--- src/rtl/mem_arbiter_pkg.sv ---
// Shared types and constants for the instruction/data memory arbiter.
package mem_arbiter_pkg;

    typedef enum logic [1:0] {
        SZ_BYTE = 2'b00,
        SZ_WORD = 2'b01,
        SZ_LONG = 2'b10
    } size_e;

    typedef enum logic [1:0] {
        NONE,
        I_READ,
        D_READ,
        D_ERR
    } owner_e;

    localparam logic [3:0] BE_ALL = 4'b1111;

endpackage

--- src/rtl/mem_arbiter_be_gen.sv ---
// Big-endian byte-enable generator for data accesses; bit 3 is the lane at byte offset 0.
module mem_arbiter_be_gen
    import mem_arbiter_pkg::*;
(
    input  logic [1:0] size,
    input  logic [1:0] addr,
    output logic [3:0] be,
    output logic       misaligned
);

    always_comb begin
        be         = '0;
        misaligned = 1'b0;
        case (size)
            SZ_BYTE: be = 4'b1000 >> addr;
            SZ_WORD: begin
                be         = addr[1] ? 4'b0011 : 4'b1100;
                misaligned = addr[0];
            end
            SZ_LONG: begin
                be         = BE_ALL;
                misaligned = |addr;
            end
            // The reserved size code can never be serviced, so it reports as misaligned.
            default: misaligned = 1'b1;
        endcase
    end

endmodule

--- src/rtl/mem_arbiter.sv ---
// Arbiter sharing one single-port RAM between instruction fetch and data access.
// Define MEM_ARBITER_ROUND_ROBIN_EN to replace fixed data priority + starvation guard with round-robin.
module mem_arbiter
    import mem_arbiter_pkg::*;
#(
    parameter int ADDR_WIDTH   = 32,
    parameter int DATA_WIDTH   = 32,
    parameter int STARVE_LIMIT = 4
) (
    input  logic                  clk,
    input  logic                  reset,
    input  logic                  i_req,
    input  logic [ADDR_WIDTH-1:0] i_addr,
    output logic                  i_gnt,
    output logic                  i_rvalid,
    output logic [DATA_WIDTH-1:0] i_rdata,
    input  logic                  d_req,
    input  logic                  d_we,
    input  logic [1:0]            d_size,
    input  logic [ADDR_WIDTH-1:0] d_addr,
    input  logic [DATA_WIDTH-1:0] d_wdata,
    output logic                  d_gnt,
    output logic                  d_rvalid,
    output logic [DATA_WIDTH-1:0] d_rdata,
    output logic                  d_err,
    output logic                  mem_en,
    output logic                  mem_we,
    output logic [3:0]            mem_be,
    output logic [ADDR_WIDTH-1:0] mem_addr,
    output logic [DATA_WIDTH-1:0] mem_wdata,
    input  logic [DATA_WIDTH-1:0] mem_rdata,
    output logic                  cpu_stall
);

    logic [3:0]            d_be;
    logic                  d_mis;
    logic                  i_win;
    logic                  d_win;
    logic                  i_prio;
    logic [ADDR_WIDTH-1:0] cmd_addr;
    owner_e                owner_q;
    owner_e                owner_d;

    mem_arbiter_be_gen u_be_gen (
        .size       (d_size),
        .addr       (d_addr[1:0]),
        .be         (d_be),
        .misaligned (d_mis)
    );

`ifdef MEM_ARBITER_ROUND_ROBIN_EN
    logic last_i;

    // Starts as if the fetch side won last, so data goes first out of reset.
    always_ff @(posedge clk) begin
        if (reset)      last_i <= 1'b1;
        else if (i_win) last_i <= 1'b1;
        else if (d_win) last_i <= 1'b0;
    end

    assign i_prio = ~last_i;
`else
    localparam int CNT_W = $clog2(STARVE_LIMIT + 1);
    logic [CNT_W-1:0] starve_cnt;

    always_ff @(posedge clk) begin
        if (reset)
            starve_cnt <= '0;
        else if (i_req & ~i_win)
            starve_cnt <= (starve_cnt == CNT_W'(STARVE_LIMIT)) ? starve_cnt
                                                               : starve_cnt + CNT_W'(1);
        else
            starve_cnt <= '0;
    end

    assign i_prio = (starve_cnt == CNT_W'(STARVE_LIMIT));
`endif

    // Everything is forced quiet while reset is held, including stall and responses.
    always_comb begin
        i_win     = ~reset & i_req & (~d_req | i_prio);
        d_win     = ~reset & d_req & ~i_win;
        mem_en    = i_win | (d_win & ~d_mis);
        mem_we    = d_win & ~d_mis & d_we;
        cmd_addr  = i_win ? i_addr : d_addr;
        mem_addr  = mem_en ? (cmd_addr & ~ADDR_WIDTH'(3)) : '0;
        mem_be    = i_win ? BE_ALL : ((d_win & ~d_mis) ? d_be : 4'b0000);
        mem_wdata = mem_we ? d_wdata : '0;
        i_gnt     = i_win;
        d_gnt     = d_win;
        cpu_stall = ~reset & ((i_req & ~i_win) | (d_req & ~d_win));

        owner_d = NONE;
        if (i_win)      owner_d = I_READ;
        else if (d_win) owner_d = d_mis ? D_ERR : (d_we ? NONE : D_READ);
    end

    always_ff @(posedge clk) begin
        if (reset) owner_q <= NONE;
        else       owner_q <= owner_d;
    end

    always_comb begin
        i_rvalid = ~reset & (owner_q == I_READ);
        d_rvalid = ~reset & ((owner_q == D_READ) | (owner_q == D_ERR));
        d_err    = ~reset & (owner_q == D_ERR);
        i_rdata  = i_rvalid ? mem_rdata : '0;
        d_rdata  = (~reset & (owner_q == D_READ)) ? mem_rdata : '0;
    end

endmodule

--- config.mk ---
export PLATFORM = asap7
export DESIGN_NAME = mem_arbiter
export DESIGN_NICKNAME = d
export VERILOG_FILES = /design/src/rtl/mem_arbiter_pkg.sv /design/src/rtl/mem_arbiter_be_gen.sv /design/src/rtl/mem_arbiter.sv
export SDC_FILE = /design/constraint.sdc
export NUM_CORES = 1
export LEC_CHECK = 0
export ABC_AREA = 0
export CORE_AREA = 0.8 0.8 8.8 9
export CORNER = WC
export DETAILED_ROUTE_END_ITERATION = 6
export DIE_AREA = 0 0 9.6 9.8
export DONT_BUFFER_PORTS = 1
export PLACE_DENSITY = 0.68
export SLEW_MARGIN = 20
export SYNTH_ARGS = -nofsm -noshare
export SYNTH_HDL_FRONTEND = slang
export SYNTH_SLANG_ARGS = --single-unit
--- constraint.sdc ---
# times in ps, capacitances in fF
create_clock -name clk -period 430 [get_ports clk]
set_input_delay 21.5 -clock clk [delete_from_list [all_inputs] [get_ports clk]]
set_output_delay 21.5 -clock clk [all_outputs]
set_load 1 [all_outputs]
--- asap7_excerpts/config.mk ---
# Some lines of asap7/config.mk
# The design's config.mk overrides what is set with ?=.
export DONT_USE_CELLS          = *x1p*_ASAP7* *xp*_ASAP7*
export DONT_USE_CELLS          += SDF* ICG*
export MIN_ROUTING_LAYER       ?= M2
export MIN_CLK_ROUTING_LAYER   ?= M4
export MAX_ROUTING_LAYER       ?= M7
--- asap7_excerpts/tech.lef ---
# Some lines of asap7/lef/asap7_tech_1x_201209.lef
LAYER M2
  TYPE ROUTING ;
  DIRECTION HORIZONTAL ;
  WIDTH 0.018 ;
  PITCH 0.045 0.036 ;
END M2
LAYER M3
  TYPE ROUTING ;
  DIRECTION VERTICAL ;
  PITCH 0.036 ;
  WIDTH 0.018 ;
END M3
LAYER M4
  TYPE ROUTING ;
  DIRECTION HORIZONTAL ;
  PITCH 0.048 ;
  WIDTH 0.024 ;
END M4
LAYER M5
  TYPE ROUTING ;
  DIRECTION VERTICAL ;
  PITCH 0.048 ;
  WIDTH 0.024 ;
END M5
LAYER M6
  TYPE ROUTING ;
  DIRECTION HORIZONTAL ;
  PITCH 0.064 ;
  WIDTH 0.032 ;
END M6
LAYER M7
  TYPE ROUTING ;
  DIRECTION VERTICAL ;
  PITCH 0.064 ;
  WIDTH 0.032 ;
  TYPE ROUTING ;
  DIRECTION VERTICAL ;
END M7
# Some lines of asap7/lef/asap7sc7p5t_28_R_1x_220121a.lef
SITE asap7sc7p5t
  CLASS CORE ;
  SIZE 0.054 BY 0.270 ;
END asap7sc7p5t
--- asap7_excerpts/setRC.tcl ---
# Some lines of asap7/setRC.tcl
# Resistance in kohm and capacitance in fF, per um of wire. Final timing uses extracted values instead.
set_layer_rc -layer M2 -resistance 4.62311E-02 -capacitance 1.84542E-01
set_layer_rc -layer M3 -resistance 3.63251E-02 -capacitance 1.53955E-01
set_layer_rc -layer M4 -resistance 2.03083E-02 -capacitance 1.89434E-01
set_layer_rc -layer M5 -resistance 1.93005E-02 -capacitance 1.71593E-01
set_layer_rc -layer M6 -resistance 1.18619E-02 -capacitance 1.76146E-01
set_layer_rc -layer M7 -resistance 1.25311E-02 -capacitance 1.47030E-01
set_wire_rc -signal -resistance 3.23151E-02 -capacitance 1.73323E-01
set_wire_rc -clock -resistance 5.13971E-02 -capacitance 1.44549E-01
--- asap7_excerpts/cells.lib ---
/* Excerpt of the cell library that the flow read, with its values unchanged. Cells: for some kinds
   of gate, the type with the most instances after synthesis of run 1. It also covers part of the
   worst setup path after synthesis of run 1. Some of that path's arcs have their delay table, in
   full. The other tables are samples, cut to their first index points. All files have the units and
   conditions of the first. Other cells, attributes and tables are omitted. */
/* asap7/lib/NLDM/asap7sc7p5t_AO_RVT_SS_nldm_211120.lib.gz */
library (asap7sc7p5t_AO_RVT_SS_nldm_211120) {
  delay_model : table_lookup;
  capacitive_load_unit (1,ff);
  leakage_power_unit : "1pW";
  time_unit : "1ps";
  voltage_unit : "1V";
  nom_temperature : 100;
  nom_voltage : 0.63;
  operating_conditions (PVT_0P63V_100C) {
    process : 1;
    temperature : 100;
    voltage : 0.63;
  }
  power_lut_template (power_template_7x7_x1) {
    variable_1 : input_transition_time;
    variable_2 : total_output_net_capacitance;
  }
  cell (AO21x1_ASAP7_75t_R) {
    area : 0.08748;
    leakage_power () {
      value : 1595.57;
    }
    pin (Y) {
      direction : output;
      function : "(A1 * A2) + (B)";
      max_capacitance : 46.08;
      internal_power () {
        related_pin : "B";
        when : "(!A1 * !A2)";
        rise_power (power_template_7x7_x1) {
          index_1 ("5, 10");
          index_2 ("0.72, 1.44, 2.88");
          values ( \
            "0.0825674, 0.085276, 0.087346", \
            "0.0801757, 0.0829891, 0.0852547" \
          );
        }
      }
    }
    pin (A1) {
      direction : input;
      capacitance : 0.514506;
    }
    pin (A2) {
      direction : input;
      capacitance : 0.528252;
    }
    pin (B) {
      direction : input;
      capacitance : 0.529141;
    }
  }
}
/* asap7/lib/NLDM/asap7sc7p5t_INVBUF_RVT_SS_nldm_220122.lib.gz */
library (asap7sc7p5t_INVBUF_RVT_SS_nldm_211120) {
  cell (BUFx2_ASAP7_75t_R) {
    area : 0.0729;
    leakage_power () {
      value : 1885.9;
    }
    pin (Y) {
      direction : output;
      function : "A";
      max_capacitance : 92.16;
    }
    pin (A) {
      direction : input;
      capacitance : 0.5065;
    }
  }
  cell (INVx1_ASAP7_75t_R) {
    area : 0.04374;
    leakage_power () {
      value : 707.158;
    }
    pin (Y) {
      direction : output;
      function : "!A";
      max_capacitance : 46.08;
    }
    pin (A) {
      direction : input;
      capacitance : 0.578766;
    }
  }
}
/* asap7/lib/NLDM/asap7sc7p5t_SEQ_RVT_SS_nldm_220123.lib */
library (asap7sc7p5t_SEQ_RVT_SS_nldm_220123) {
  lu_table_template (delay_template_7x7) {
    variable_1 : input_net_transition;
    variable_2 : total_output_net_capacitance;
  }
  cell (DFFHQNx1_ASAP7_75t_R) {
    area : 0.2916;
    leakage_power () {
      value : 3148.24;
    }
    pin (QN) {
      direction : output;
      function : "IQN";
      max_capacitance : 46.08;
      timing () {
        related_pin : "CLK";
        timing_sense : non_unate;
        timing_type : rising_edge;
        cell_rise (delay_template_7x7) {
          index_1 ("5, 10, 20, 40, 80, 160, 320");
          index_2 ("0.72, 1.44, 2.88, 5.76, 11.52, 23.04, 46.08");
          values ( \
            "68.8935, 76.5347, 89.0468, 110.158, 148.157, 222.098, 369.315", \
            "70.7005, 78.3365, 90.8545, 111.962, 149.964, 223.905, 371.122", \
            "74.3807, 82.0118, 94.5251, 115.641, 153.635, 227.579, 374.803", \
            "81.1795, 88.81, 101.323, 122.435, 160.434, 234.392, 381.591", \
            "91.51, 99.1698, 111.686, 132.8, 170.79, 244.732, 391.961", \
            "106.218, 113.873, 126.389, 147.51, 185.513, 259.439, 406.666", \
            "126.752, 134.408, 146.944, 168.06, 206.058, 280.033, 427.459" \
          );
        }
      }
    }
    pin (CLK) {
      direction : input;
      capacitance : 0.446638;
    }
    pin (D) {
      direction : input;
      capacitance : 0.524726;
    }
    ff (IQN,IQNN) {
      clocked_on : "CLK";
      next_state : "!D";
    }
  }
}
/* asap7/lib/NLDM/asap7sc7p5t_SIMPLE_RVT_SS_nldm_211120.lib.gz */
library (asap7sc7p5t_SIMPLE_RVT_SS_nldm_211120) {
  lu_table_template (delay_template_7x7_x1) {
    variable_1 : input_net_transition;
    variable_2 : total_output_net_capacitance;
  }
  power_lut_template (power_template_7x7_x1) {
    variable_1 : input_transition_time;
    variable_2 : total_output_net_capacitance;
  }
  cell (AND2x4_ASAP7_75t_R) {
    area : 0.1458;
    pin (Y) {
      direction : output;
      function : "(A * B)";
      max_capacitance : 184.32;
      timing () {
        related_pin : "B";
        timing_sense : positive_unate;
        timing_type : combinational;
        cell_fall (delay_template_7x7_x1) {
          index_1 ("5, 10, 20, 40, 80, 160, 320");
          index_2 ("2.88, 5.76, 11.52, 23.04, 46.08, 92.16, 184.32");
          values ( \
            "27.274, 31.8126, 39.748, 54.1699, 82.3439, 138.339, 250.042", \
            "28.8199, 33.4569, 41.3343, 55.7993, 83.9422, 139.936, 251.659", \
            "32.4194, 37.0414, 44.9391, 59.4154, 87.6378, 143.589, 255.31", \
            "39.4953, 43.9945, 51.88, 66.2392, 94.3813, 150.322, 262.038", \
            "50.3322, 55.2363, 63.3995, 77.981, 106.042, 161.738, 273.452", \
            "64.9086, 70.3989, 78.9589, 93.7569, 122.221, 178.089, 289.758", \
            "84.5638, 90.6354, 99.9345, 115.356, 143.649, 199.659, 311.316" \
          );
        }
      }
    }
    pin (A) {
      direction : input;
      capacitance : 0.952813;
    }
    pin (B) {
      direction : input;
      capacitance : 0.914873;
    }
  }
  cell (AND3x1_ASAP7_75t_R) {
    area : 0.08748;
    leakage_power () {
      value : 1507.8;
    }
    pin (Y) {
      direction : output;
      function : "(A * B * C)";
      max_capacitance : 46.08;
      internal_power () {
        related_pin : "C";
        rise_power (power_template_7x7_x1) {
          index_1 ("5, 10");
          index_2 ("0.72, 1.44");
          values ( \
            "0.080771, 0.0837725", \
            "0.0788434, 0.0817782" \
          );
        }
      }
    }
    pin (A) {
      direction : input;
      capacitance : 0.548668;
    }
    pin (B) {
      direction : input;
      capacitance : 0.511133;
    }
    pin (C) {
      direction : input;
      capacitance : 0.510343;
    }
  }
  cell (OR4x1_ASAP7_75t_R) {
    area : 0.10206;
    pin (Y) {
      direction : output;
      function : "(A) + (B) + (C) + (D)";
      max_capacitance : 46.08;
      timing () {
        related_pin : "C";
        timing_sense : positive_unate;
        timing_type : combinational;
        cell_fall (delay_template_7x7_x1) {
          index_1 ("5, 10, 20, 40, 80, 160, 320");
          index_2 ("0.72, 1.44, 2.88, 5.76, 11.52, 23.04, 46.08");
          values ( \
            "55.8305, 62.1563, 72.2673, 88.9718, 118.536, 174.891, 286.385", \
            "56.8317, 63.1459, 73.2411, 89.9646, 119.531, 175.885, 287.384", \
            "58.7006, 65.0076, 75.1061, 91.827, 121.428, 177.756, 289.253", \
            "62.1578, 68.4598, 78.5703, 95.2756, 124.853, 181.19, 292.716", \
            "68.5641, 74.97, 85.1382, 101.969, 131.607, 187.915, 299.43", \
            "77.4539, 84.1589, 94.863, 112.248, 142.525, 199.155, 310.546", \
            "92.0786, 99.2649, 110.555, 128.498, 159.276, 216.44, 328.729" \
          );
        }
      }
    }
    pin (A) {
      direction : input;
      capacitance : 0.553988;
    }
    pin (B) {
      direction : input;
      capacitance : 0.50988;
    }
    pin (C) {
      direction : input;
      capacitance : 0.505853;
    }
    pin (D) {
      direction : input;
      capacitance : 0.524946;
    }
  }
}
# ---- After elaboration in Yosys (flattened, before gate mapping)
# Index checks and enable logic that the tools add are counted.
dict set report word_totals {
  inputBits 135
  register_bits 5
  output_inout_bits 140
  wordCells 52
}
dict set report op_classes {
  add_sub_neg 1
  bitwise_logic 23
  shifts 1
  reduce_logical 4
  n_eq_ne 6
  muxes 14
}
# cell n
set op_table {}
lappend op_table {{$mux W32} 5}
lappend op_table {{$and A1 B1 Y1} 13}
lappend op_table {{$mux W4} 3}
lappend op_table {{$pmux W4 S3} 1}
lappend op_table {{$eq A2 B2 Y1 const B} 3}
lappend op_table {{$not A1 Y1} 6}
lappend op_table {{$eq A2 B1 Y1 const B} 2}
lappend op_table {{$mux W2} 2}
lappend op_table {{$or A1 B1 Y1} 4}
lappend op_table {{$reduce_or A2 Y1} 2}
lappend op_table {{$shr A4 B2 Y4 const A} 1}
lappend op_table {{$add A3 B1 Y3 const B} 1}
lappend op_table {{$eq A3 B3 Y1 const B} 1}
lappend op_table {{$pmux W1 S3} 1}
lappend op_table {{$reduce_or A3 Y1} 1}
lappend op_table {{$logic_not A2 Y1} 1}
lappend op_table {{$mux W1} 2}

# ---- Longest topological paths before layout
# Gate-level depths: netlist of run 1.
dict set report logic_depth {
  depth_word 9
  mapped_depth 5
  depth_no_buf 5
}

# ---- Hierarchy
# From an unflattened synthesis of run 1, not the netlist that was laid out.
dict set report hier_totals {
  hier_cells 241
  area_unflattened_um2 23.095
}
# mod n_inst seq_area_each_um2 area_per_inst_um2 cells_each
set modules_own_cells {}
lappend modules_own_cells {mem_arbiter 1 1.458 21.826 228}
lappend modules_own_cells {mem_arbiter_be_gen 1 0.000 1.268 13}

# ---- Worst setup path after synthesis of run 1
# Ideal clock, no wire load.
dict set report synth_timing {
  kind {register to output}
  start {register starve_cnt[0]}
  end {output mem_wdata[22]}
  arrival_time_ps 307.6
  required_time_ps 408.5
  setup_slack_ps 100.9
  path_stages_with_launch 6
  n_path_buf 1
  cell_sequence {DFFHQNx1 -> INVx1 -> OR4x1 -> AND5x2 -> BUFx12f -> AND2x4}
}
dict set report synth_between {
  elab_chain_len 8
}
# item line
set synth_rtl {}
lappend synth_rtl {{start, declared} mem_arbiter.sv:64} ;# logic [CNT_W-1:0] starve_cnt;
lappend synth_rtl {{start signal, assigned} mem_arbiter.sv:70} ;# starve_cnt <= (starve_cnt == CNT_W'(STARVE_LIMIT)) ? starve_cnt
lappend synth_rtl {{$eq A3 B3 Y1} mem_arbiter.sv:76} ;# assign i_prio = (starve_cnt == CNT_W'(STARVE_LIMIT));
lappend synth_rtl {{$or A1 B1 Y1} mem_arbiter.sv:81} ;# i_win = ~reset & i_req & (~d_req | i_prio);
lappend synth_rtl {{$and A1 B1 Y1} mem_arbiter.sv:81}
lappend synth_rtl {{$not A1 Y1} mem_arbiter.sv:82} ;# d_win = ~reset & d_req & ~i_win;
lappend synth_rtl {{$and A1 B1 Y1} mem_arbiter.sv:82}
lappend synth_rtl {{$and A1 B1 Y1 (2 in a row)} mem_arbiter.sv:84} ;# mem_we = d_win & ~d_mis & d_we;
lappend synth_rtl {{net mem_we} mem_arbiter.sv:27} ;# output logic mem_we,
lappend synth_rtl {{$mux W32} mem_arbiter.sv:88} ;# mem_wdata = mem_we ? d_wdata : '0;
lappend synth_rtl {{end, declared} mem_arbiter.sv:30} ;# output logic [DATA_WIDTH-1:0] mem_wdata,
# The timed path passes the listed nets, and every way through them passes these cells.

# ---- Final worst setup path of run 1
dict set report layout_timing {
  start {register starve_cnt[1]}
  end {output mem_wdata[7]}
}
# The elaborated chain is that of the path after synthesis.

# ---- Cells and area after synthesis of run 1, for the excerpt's cell types
# cell_type n total_area_um2
set synth_cell_usage {}
lappend synth_cell_usage {AND3x1 67 5.861}
lappend synth_cell_usage {AO21x1 35 3.062}
lappend synth_cell_usage {BUFx2 35 2.552}
lappend synth_cell_usage {AND2x4 29 4.228}
lappend synth_cell_usage {INVx1 9 0.394}
lappend synth_cell_usage {DFFHQNx1 5 1.458}
lappend synth_cell_usage {OR4x1 4 0.408}
lappend synth_cell_usage {{other types (17)} 97 10.016}
lappend synth_cell_usage {{all cells} 281 27.979}

# ---- Slew, load and delay along the worst setup path after synthesis of run 1
# Ideal clock, no wire load.
dict set report synth_path_start {
  kind {register to output}
  launch_clock_arrival_ps 0.0
}
# cell_type arc edge_in_out input_slew_ps load_cap_fF arc_delay_ps t_out_ps
set synth_arcs {}
lappend synth_arcs {DFFHQNx1 CLK->QN rise->rise 0.0 2.79 86.4 86.4}
lappend synth_arcs {INVx1 A->Y rise->fall 57.6 1.03 23.6 110.1}
lappend synth_arcs {OR4x1 C->Y fall->fall 24.5 1.37 65.2 175.2}
lappend synth_arcs {AND5x2 C->Y fall->fall 29.5 8.00 63.8 239.1}
lappend synth_arcs {BUFx12f A->Y fall->fall 48.4 9.23 40.2 279.3}
lappend synth_arcs {AND2x4 B->Y fall->fall 17.0 1.00 28.3 307.6}
dict set report synth_capture {
  arrival_time_ps 307.6
  required_time_ps 408.5
  setup_slack_ps 100.9
}

==> results of run 1 <==
==> sequential cells by signal (all words and copies together) (netlist names) <==
signal	flops
owner_q	2
starve_cnt	3
==> kinds of logic (layout without fill, tap and decap cells) <==
kind of cell	Yosys count	in the layout	share of synthesized area [%]
AND/OR/NAND/NOR	175	176	63.26
buffers and inverters	52	31	14.43
AO/OA/AOI/OAI	46	46	15.79
flip-flops	5	5	5.211
XOR/XNOR	2	2	1.146
other	1	2	0.1563
==> per-layer routing <==
layer | vias to the layer above | track usage (%) | share of wire [%]
M6 | 0 | 0 | 0
M7 | - | 0 | 0
M4 | 137 | 7.613 | 23
M1 | 948 | - | -
M3 | 380 | 16.74 | 38
M5 | 0 | 5.736 | 12
M2 | 1263 | 16.91 | 27
==> layout make-up <==
type	count	share of cell area (%)
multi-input cells	224	80.53
well taps	60	6.247
flip-flops and latches	5	5.206
repair buffers	13	4.164
inverters	14	2.499
clock buffers	4	1.041
tie cells	2	0.3123
==> report_power, final <==
part	internal (W)	switching, W	total, W
registers	0.0000114	0.000000274	0.0000116
logic	0.0000136	0.0000181	0.0000321
clock network	0.00000724	0.00000417	0.0000114
total	0.0000322	0.0000225	0.0000551
==> repair_timing <==
| action | CTS | global route |
|---|---|---|
| setup buffers | 0 | 1 |
| gates cloned | 0 | 1 |
| endpoints found under the hold margin | 1 | 0 |
| pin swaps | 1 | 1 |
| hold buffers | 1 | 0 |
| gates resized for setup | 1 | 1 |
| endpoints found under the setup margin | 23 | 23 |
==> through the flow <==
stage	cell area, µm²	setup slack (ps)	total power (W)	std cells
after floorplan	28.02	100.9	0.00004336	282
after global placement	27.34	58.78	0.00004307	315
after detailed placement	27.34	53.51	0.00004331	315
after CTS	27.76	1.541	0.00005488	320
after global routing	28.01	1.045	0.00005754	322
final	28.01	16.36	0.00005513	322
==> layout by cell type, fill, tap and decap left out, drive strengths merged <==
cell,netlist,layout
NOR2,1,1
AND3,67,67
OR3,1,1
NAND2,3,3
OR4,4,4
AND2,68,68
BUF,38,17
OA21,1,1
AND4,30,30
AO32,3,3
TIELO,1,2
OAI21,1,1
AO31,1,1
XOR2,2,2
OA211,3,3
DFFHQN,5,5
AND5,1,2
AO21,37,37
INV,14,14
==> worst max-delay path, cell delays in order, from the launching register on <==
cell and delay (ps):
DFFHQNx1 90, INVx1 29, OR4x1 72, AND5x2 66
BUFx12f 46, AND2x4 34
==> path summary, 6_finish.rpt <==
path / startpoint / end / slack, ps / cells after the start
worst min-delay path: d_we / owner_q[1] / 12 / 3
worst max-delay path: starve_cnt[1] / mem_wdata[7] / 16 / 5
worst max register to register: starve_cnt[1] / owner_q[1] / 161 / 4
worst min register to register: starve_cnt[0] / starve_cnt[0] / 119 / 1
==> run_results.csv, run 1 <==
group,metric,value,unit
run_status,outcome,"completed",
sta,finalCriticalPeriod,413.6,ps
floorplanning,rows,30,
setup_path,cp-end-kind,"primary output",
routing,viasPerCell,8.472,
routing,drtAntennaViolNets,0,
routing,wl_m3,319,µm
power,p_leak,447.3,nW
setup_path,cp.arrival,392,ps
clocking,cts_root_buffer,"BUFx2",
cells_and_area,syn2layout_area_growth,0.1044,%
global_routing,grt_pass1_wl,1.193,mm
clocking,clk_path_buf_depth,2,
clocking,cts_tree,"built",
logic_synthesis,ys_top_cells_by_count,"AND3x1, AND2x2, AO21x1, BUFx2, AND4x1",
setup_path,critical_path.max_fanout,23,
placed_design,hpwl,683.7,µm
routing,routed_wl,833,µm
setup_path,crit_required,409,ps
global_routing,first_global_vias,2569,
floorplanning,io_pins,275,
logic_synthesis,async_reset_ff_share,0,%
sta,setup_tns,0,ps
logic_synthesis,synth_top_area_share,20.95,%
floorplanning,initial_core_util,43.51,%
run,cap_violations,0,
sta,fmax,2.418,GHz
logic_synthesis,ys.flop_type,"DFFHQNx1",
cells_and_area,multi_input_area,22.56,µm²
setup_path,startpoint_type,"register",
cells_and_area,nNetsFinal,398,
sta,fin_crit_sh,96.20,%
cells_and_area,fillerInstances,320,
sta,skew,2.508,ps
logic_synthesis,synth_area_leaders,"AND3x1, AND2x4, AND2x2",
clocking,h-tree-depth,1,
cells_and_area,fin_util,43.56,%
routing,dr_wl_m4,188,µm
logic_synthesis,synth_top_cell_by_area,"AND3x1",
logic_synthesis,synth_seq_cells,5,
cells_and_area,diodes,0,
sta,tightest_slew,178.1,ps
sta,max_slew_margin,44.34,%
global_routing,gr-total-overflow,0,
routing,wl_per_cell,2.587,µm
cells_and_area,register_area,1.458,µm²
floorplanning,fp.dieH,9.800,µm
cells_and_area,drive_above_1_share,38.17,%
placed_design,port_buffers,0,
logic_synthesis,synth_cell_types,24,
routing,wl_m2,229,µm
logic_synthesis,syn_area,27.98,µm²
clocking,cts_made_buffers,3,
setup_path,path_class,"reg2out",
sta,rsz0062_at_grt,"false",
sta,hold_viol,0,
logic_synthesis,yosysMostFrequentCell,"AND3x1",
routing,drt_iter0_drc,56,
global_routing,grt_max_degree,37,
logic_synthesis,synth_warnings,1,
clocking,cts_num_sinks,5,
floorplanning,die_x,9.600,µm
power,ir_drop,0.0007352,V
routing,drc_errors,0,
sta,maxSlewViolCount,0,
logic_synthesis,syn-instance-count,281,
power,powerDensity,1968,mW/mm²
logic_synthesis,synth-seq-area-share,5.211,%
routing,drt-pass1-iter-count,4,
worst_hold_path,min_path_type,"in2reg",
logic_synthesis,synth.avg_cell_area,0.09957,µm²
placed_design,finalWeightedCongestion,0.5374,
global_routing,grt_usage,9.453,%
floorplanning,core_area,64.30,µm²
sta,whs,11.94,ps
sta,setup_viol,0,
clocking,insertion_delay,51,ps
floorplanning,die_area,94.08,µm²
clocking,path_clk_slew,18,ps
routing,vias,2728,
(Power assumes the default switching activity.)
==> run 2, diff against run 1 <==
--- a/config.mk
+++ b/config.mk
@@ -6,12 +6,13 @@
 export NUM_CORES = 1
 export LEC_CHECK = 0
 export ABC_AREA = 0
-export CORE_AREA = 0.8 0.8 8.8 9
+export BUFFER_PORTS_ARGS = -buffer_cell BUFx4_ASAP7_75t_R
+export CORE_MARGIN = 0.75
+export CORE_UTILIZATION = 35
 export CORNER = WC
+export CTS_CLUSTER_DIAMETER = 50
 export DETAILED_ROUTE_END_ITERATION = 6
-export DIE_AREA = 0 0 9.6 9.8
-export DONT_BUFFER_PORTS = 1
-export PLACE_DENSITY = 0.68
+export PLACE_DENSITY = 0.9
 export SLEW_MARGIN = 20
 export SYNTH_ARGS = -nofsm -noshare
 export SYNTH_HDL_FRONTEND = slang
==> run 2 against run 1 <==
  * Sequential power about the same
  * First-iteration DRC count rose by 120%
  * Power grew 81%
  * Non-clock buffer count is 271 higher
  * Worst hold slack gained 10 ps
  * Global-route usage is 2.9 points higher
  * Cell area up 100%
  * Via count is 38% higher
  * Fmax fell by 2.0%
  * Cell count is 85% higher
  * Sequential share of layout area fell by 2.6 points
==> run_results.csv, run 2 (same netlist as run 1, synthesis figures left out) <==
group,metric,value,unit
floorplanning,rows,32,
sta,tightest_slew,160.9,ps
cells_and_area,final_cell_mix,"BUFx4, AND3x1, AND2x2",
clocking,cts_hold_buffers,0,
setup_path,cp-end-kind,"primary output",
floorplanning,io_pins,275,
sta,maxSlewViolCount,0,
setup_path,crit_required,409,ps
clocking,path_clk_slew,20,ps
clocking,cts_root_buffer,"BUFx2",
floorplanning,die_x,10.44,µm
global_routing,grt_usage,12.37,%
routing,drt-pass1-iter-count,4,
routing,viasPerCell,6.300,
placed_design,port_buffers,270,
floorplanning,fp.dieH,10.44,µm
routing,drtAntennaViolNets,0,
cells_and_area,register_area,1.458,µm²
setup_path,cp_slowest_cell,"DFFHQNx1",
cells_and_area,drive_above_1_share,69.74,%
sta,hold_viol,0,
routing,drt_iter0_drc,124,
setup_path,crit_family,"simple AND/OR/NAND/NOR gates",
setup_path,cpPeakStageDelay,83,ps
sta,setup_viol,0,
power,p_leak,1182,nW
sta,fin_crit_sh,98.12,%
cells_and_area,multi_input_area,22.44,µm²
sta,skew,3.131,ps
placed_design,hpwl,980.6,µm
power,power,0.00009965,W
cells_and_area,layout_commonest_cell,"BUFx4",
setup_path,path_cells,"INVx1, OR4x1, AND5x2, BUFx12f, AND2x2, BUFx4",
routing,wl_per_cell,1.951,µm
sta,max_slew_margin,49.71,%
cells_and_area,largest_register_ffs,3,
power,powerDensity,1782,mW/mm²
clocking,cts_tree,"built",
global_routing,grt_pass1_wl,1.770,mm
routing,vias,3755,
sta,whs,22.21,ps
global_routing,first_global_vias,3624,
run_status,outcome,"completed",
worst_hold_path,min_path_type,"in2reg",
clocking,cts_made_buffers,3,
sta,rsz0062_at_grt,"true",
routing,drc_errors,0,
cells_and_area,nNetsFinal,668,
floorplanning,initial_core_util,36.34,%
cells_and_area,syn2layout_area_growth,99.84,%
clocking,cts_num_sinks,5,
setup_path,critical_path.max_fanout,33,
floorplanning,core_area,76.98,µm²
global_routing,gr-total-overflow,0,
power,ir_drop,0.0007968,V
cells_and_area,max_flop_register,"starve_cnt",
cells_and_area,diodes,0,
routing,routed_wl,1.163,mm
setup_path,cp.arrival,400,ps
sta,fmax,2.370,GHz
global_routing,grt_max_degree,36,
floorplanning,die_area,109.0,µm²
setup_path,startpoint_type,"register",
clocking,insertion_delay,54,ps
sta,finalCriticalPeriod,421.9,ps
setup_path,crit_buf_inv,3,
sta,setup_tns,0,ps
cells_and_area,fillerInstances,443,
clocking,h-tree-depth,1,
setup_path,path_class,"reg2out",
clocking,clk_path_buf_depth,2,
run,cap_violations,0,
cells_and_area,top_regs,"starve_cnt (3), owner_q (2)",
placed_design,finalWeightedCongestion,0.5625,
run 2: through the flow:
step                setup slack (ps)  cell area (µm²)  cells  util (%)
detailed placement             38.96            55.17    589     71.67
global placement               43.20            55.17    589     71.67
CTS                            1.218            55.67    595     72.31
global route                  -5.252            55.91    596     72.63
finish                         8.101            55.91    596     72.63
floorplan                      100.9            28.02    282         -
run 2: report_power, final:
part           internal [W]   total, W  leakage, nW  switching, W
Clock            0.00000724  0.0000119         3.77    0.00000461
Sequential        0.0000113  0.0000116         13.4   0.000000267
Combinational     0.0000482  0.0000762         1160     0.0000268
Total             0.0000668  0.0000997         1180     0.0000317
run 2: final cells by class:
| type | instances | area share [%] |
|---|---|---|
| tie cells | 2 | 0.1565 |
| multi-input cells | 223 | 40.13 |
| clock buffers | 4 | 0.5215 |
| inverters | 14 | 1.252 |
| well taps | 64 | 3.338 |
| repair buffers | 284 | 51.99 |
| flip-flops and latches | 5 | 2.608 |
run 2: metal layers:
metal  track usage [%]  routed length (µm)
M7                   0                   0
M6                   0                   0
M5               7.468                 121
M4               7.424                 183
M3               22.52                 509
M2               23.70                 349
run 2: path summary, 6_finish.rpt:
path                 start             to  slack [ps]  cells after the start
max reg2reg  starve_cnt[2]     owner_q[0]         114                      6
min reg2reg  starve_cnt[2]  starve_cnt[0]         122                      1
min                   d_we     owner_q[1]          22                      3
max          starve_cnt[1]   mem_wdata[1]           8                      6
run 2: tightest hold or removal path, cell delays in order:
cell and delay [ps]:
BUFx4 28, INVx1 10, OA21x2 34
run 2: what timing repair did:
item	4_1_cts	5_1_grt
setup buffers	2	0
gates cloned	0	1
endpoints found under the setup margin	32	53
resized for setup	1	4
==> run 3, diff against run 2 <==
--- a/config.mk
+++ b/config.mk
@@ -8,11 +8,12 @@
 export ABC_AREA = 0
 export BUFFER_PORTS_ARGS = -buffer_cell BUFx4_ASAP7_75t_R
 export CORE_MARGIN = 0.75
-export CORE_UTILIZATION = 35
+export CORE_UTILIZATION = 36
 export CORNER = WC
+export CTS_BUF_LIST = BUFx4_ASAP7_75t_R BUFx8_ASAP7_75t_R
 export CTS_CLUSTER_DIAMETER = 50
 export DETAILED_ROUTE_END_ITERATION = 6
-export PLACE_DENSITY = 0.9
+export PLACE_DENSITY = 0.92
 export SLEW_MARGIN = 20
 export SYNTH_ARGS = -nofsm -noshare
 export SYNTH_HDL_FRONTEND = slang
==> constraint.sdc (replaced) <==
# times in ps, capacitances in fF
create_clock -name clk -period 402 [get_ports clk]
set_input_delay 20.1 -clock clk [delete_from_list [all_inputs] [get_ports clk]]
set_output_delay 20.1 -clock clk [all_outputs]
set_load 1 [all_outputs]
==> run 3 against run 2 <==
  * The run now ends with setup timing unresolved
  * Combinational power grew 11%
  * Critical path depth is the same
  * Worst hold slack lost 11 ps
  * Count of clock-buffer cells in the layout is the same
  * Clock skew shrank 1.3 ps
  * Register-to-register slack lost 16 ps
  * Die area shrank 2.4%
  * Critical path type unchanged
==> run_results.csv, run 3 (same netlist as run 1, synthesis figures left out) <==
group,metric,value,unit
routing,drt_iter0_drc,84,
clocking,cts_made_buffers,3,
setup_path,cp_slowest_cell,"DFFHQNx1",
sta,hold_viol,0,
power,p_sw,0.00003518,W
floorplanning,core_area,76.05,µm²
floorplanning,die_area,106.4,µm²
sta,setup_viol,62,
routing,dr_wl_m4,157,µm
sta,maxSlewViolCount,0,
setup_path,critical_path.max_fanout,7,
sta,setup_tns,-482.7,ps
clocking,insertion_delay,64,ps
clocking,cts_num_sinks,5,
clocking,cts_hold_buffers,0,
setup_path,cp_common_cell,"BUFx6f",
placed_design,preCtsSetupSlack,40.23,ps
setup_path,path_class,"reg2out",
power,ir_drop,0.001012,V
setup_path,cpPeakStageDelay,82,ps
routing,wl_m3,607,µm
power,combinationalPowerShare,73.3,%
setup_path,crit_family,"simple AND/OR/NAND/NOR gates",
cells_and_area,diodes,0,
setup_path,crit_buf_inv,3,
sta,setup_ws,-12.60,ps
setup_path,cp.arrival,395,ps
clocking,h-tree-depth,1,
cells_and_area,final_cell_mix,"BUFx4, AND3x1, AND2x2",
placed_design,finalWeightedCongestion,0.5803,
sta,tightest_slew,162.1,ps
cells_and_area,nNetsFinal,680,
global_routing,gr-total-overflow,0,
power,internal_power,0.00007929,W
floorplanning,rows,32,
cells_and_area,max_flop_register,"starve_cnt",
cells_and_area,largest_register_ffs,3,
sta,max_slew_margin,49.35,%
cells_and_area,layout_commonest_cell,"BUFx4",
routing,wl_per_cell,2.109,µm
setup_path,startpoint_type,"register",
floorplanning,fp.dieH,10.32,µm
cells_and_area,syn2layout_area_growth,110.3,%
clocking,path_clk_slew,17,ps
power,switching_share,30.39,%
global_routing,grt_pass1_wl,1.940,mm
clocking,cts_tree,"built",
clocking,clk_path_buf_depth,2,
power,clkPwrFrac,16.0,%
run_status,outcome,"finished with violations",
power,seqPwrFrac,10.7,%
routing,top_layer,"M5",
global_routing,grt_usage,14.02,%
routing,vias,3955,
clocking,cts_root_buffer,"BUFx4",
global_routing,grt_max_degree,37,
floorplanning,io_pins,275,
worst_hold_path,min_path_type,"in2reg",
power,p_leak,1304,nW
setup_path,crit_required,382,ps
placed_design,port_buffers,270,
routing,drc_errors,0,
routing,drt-pass1-iter-count,4,
floorplanning,initial_core_util,36.79,%
run,cap_violations,0,
power,powerDensity,1967,mW/mm²
routing,wl_m2,407,µm
sta,fmax,2.412,GHz
global_routing,first_global_vias,3821,
routing,drtAntennaViolNets,0,
sta,rsz0062_at_grt,"true",
sta,skew,1.785,ps
sta,fin_crit_sh,103.1,%
cells_and_area,top_regs,"starve_cnt (3), owner_q (2)",
setup_path,cp-end-kind,"primary output",
placed_design,hpwl,990,µm
floorplanning,die_x,10.32,µm
cells_and_area,drive_above_1_share,70.77,%
run_status,violations,"setup timing",
routing,viasPerCell,6.505,
sta,finalCriticalPeriod,414.6,ps
setup_path,path_cells,"INVx1, OR4x1, AND5x2, BUFx6f, AND2x4, BUFx6f",
routing,routed_wl,1.282,mm
## run 3: worst register-to-register path: stages (launching register included)
cell and delay [ps]:
DFFHQNx1 97, INVx2 26, AO31x2 45, NAND2x2 23, BUFx10 41, INVx1 22, AO21x1 30
## run 3: cell type report
type | count | area (µm²)
Multi-Input combinational cell | 223 | 22.67
Fill cell | 361 | 17.20
Clock buffer | 4 | 0.4082
Timing Repair Buffer | 296 | 31.64
Sequential cell | 5 | 1.458
Tie cell | 2 | 0.08748
Inverter | 14 | 0.7144
Tap cell | 64 | 1.866
## run 3: routing by layer
metal  global-route usage [%]  vias to the layer above
M6                          0                        0
M1                          -                     1508
M5                      7.109                        0
M2                      27.01                     1926
M7                          0                        -
M4                      6.217                      140
M3                      27.89                      381
## run 3: final timing paths
check | start | endpoint | slack [ps] | cells after the start
setup / recovery | starve_cnt[1] | mem_wdata[19] | -13 | 6
hold / removal | d_we | owner_q[1] | 12 | 3
setup reg to reg | starve_cnt[2] | owner_q[0] | 98 | 6
hold reg to reg | starve_cnt[2] | starve_cnt[0] | 129 | 1
## run 3: repair_timing
| item | 4_1_cts | 5_1_grt |
|---|---|---|
| pin swaps | 32 | 24 |
| gates cloned | 4 | 0 |
| endpoints found under the hold margin | 0 | 0 |
| setup buffers | 6 | 2 |
| gates resized for setup | 78 | 2 |
| setup endpoints to repair | 63 | 67 |
## run 3: power by group through the flow
stage	Sequential, W	Combinational, W	Clock [W]
6_report	0.0000124	0.0000849	0.0000185
5_1_grt	0.0000124	0.0000877	0.0000195
4_1_cts	0.0000124	0.0000842	0.0000187
3_5_place_dp	0.0000127	0.0000810	0
3_3_place_gp	0.0000127	0.0000801	0
2_1_floorplan	0.0000130	0.0000334	0
## run 3: per-stage QoR
step           instances  area [µm²]  total power (W)  utilization [%]  hold slack [ps]
2_1_floorplan        282       28.02       0.00004634                -            43.29
3_3_place_gp         592       55.43       0.00009280            72.89            79.43
3_5_place_dp         592       55.43       0.00009376            72.89            80.05
4_1_cts              606       58.67        0.0001153            77.15            10.39
5_1_grt              608       58.84        0.0001196            77.38            11.25
6_report             608       58.84        0.0001158            77.38            11.61
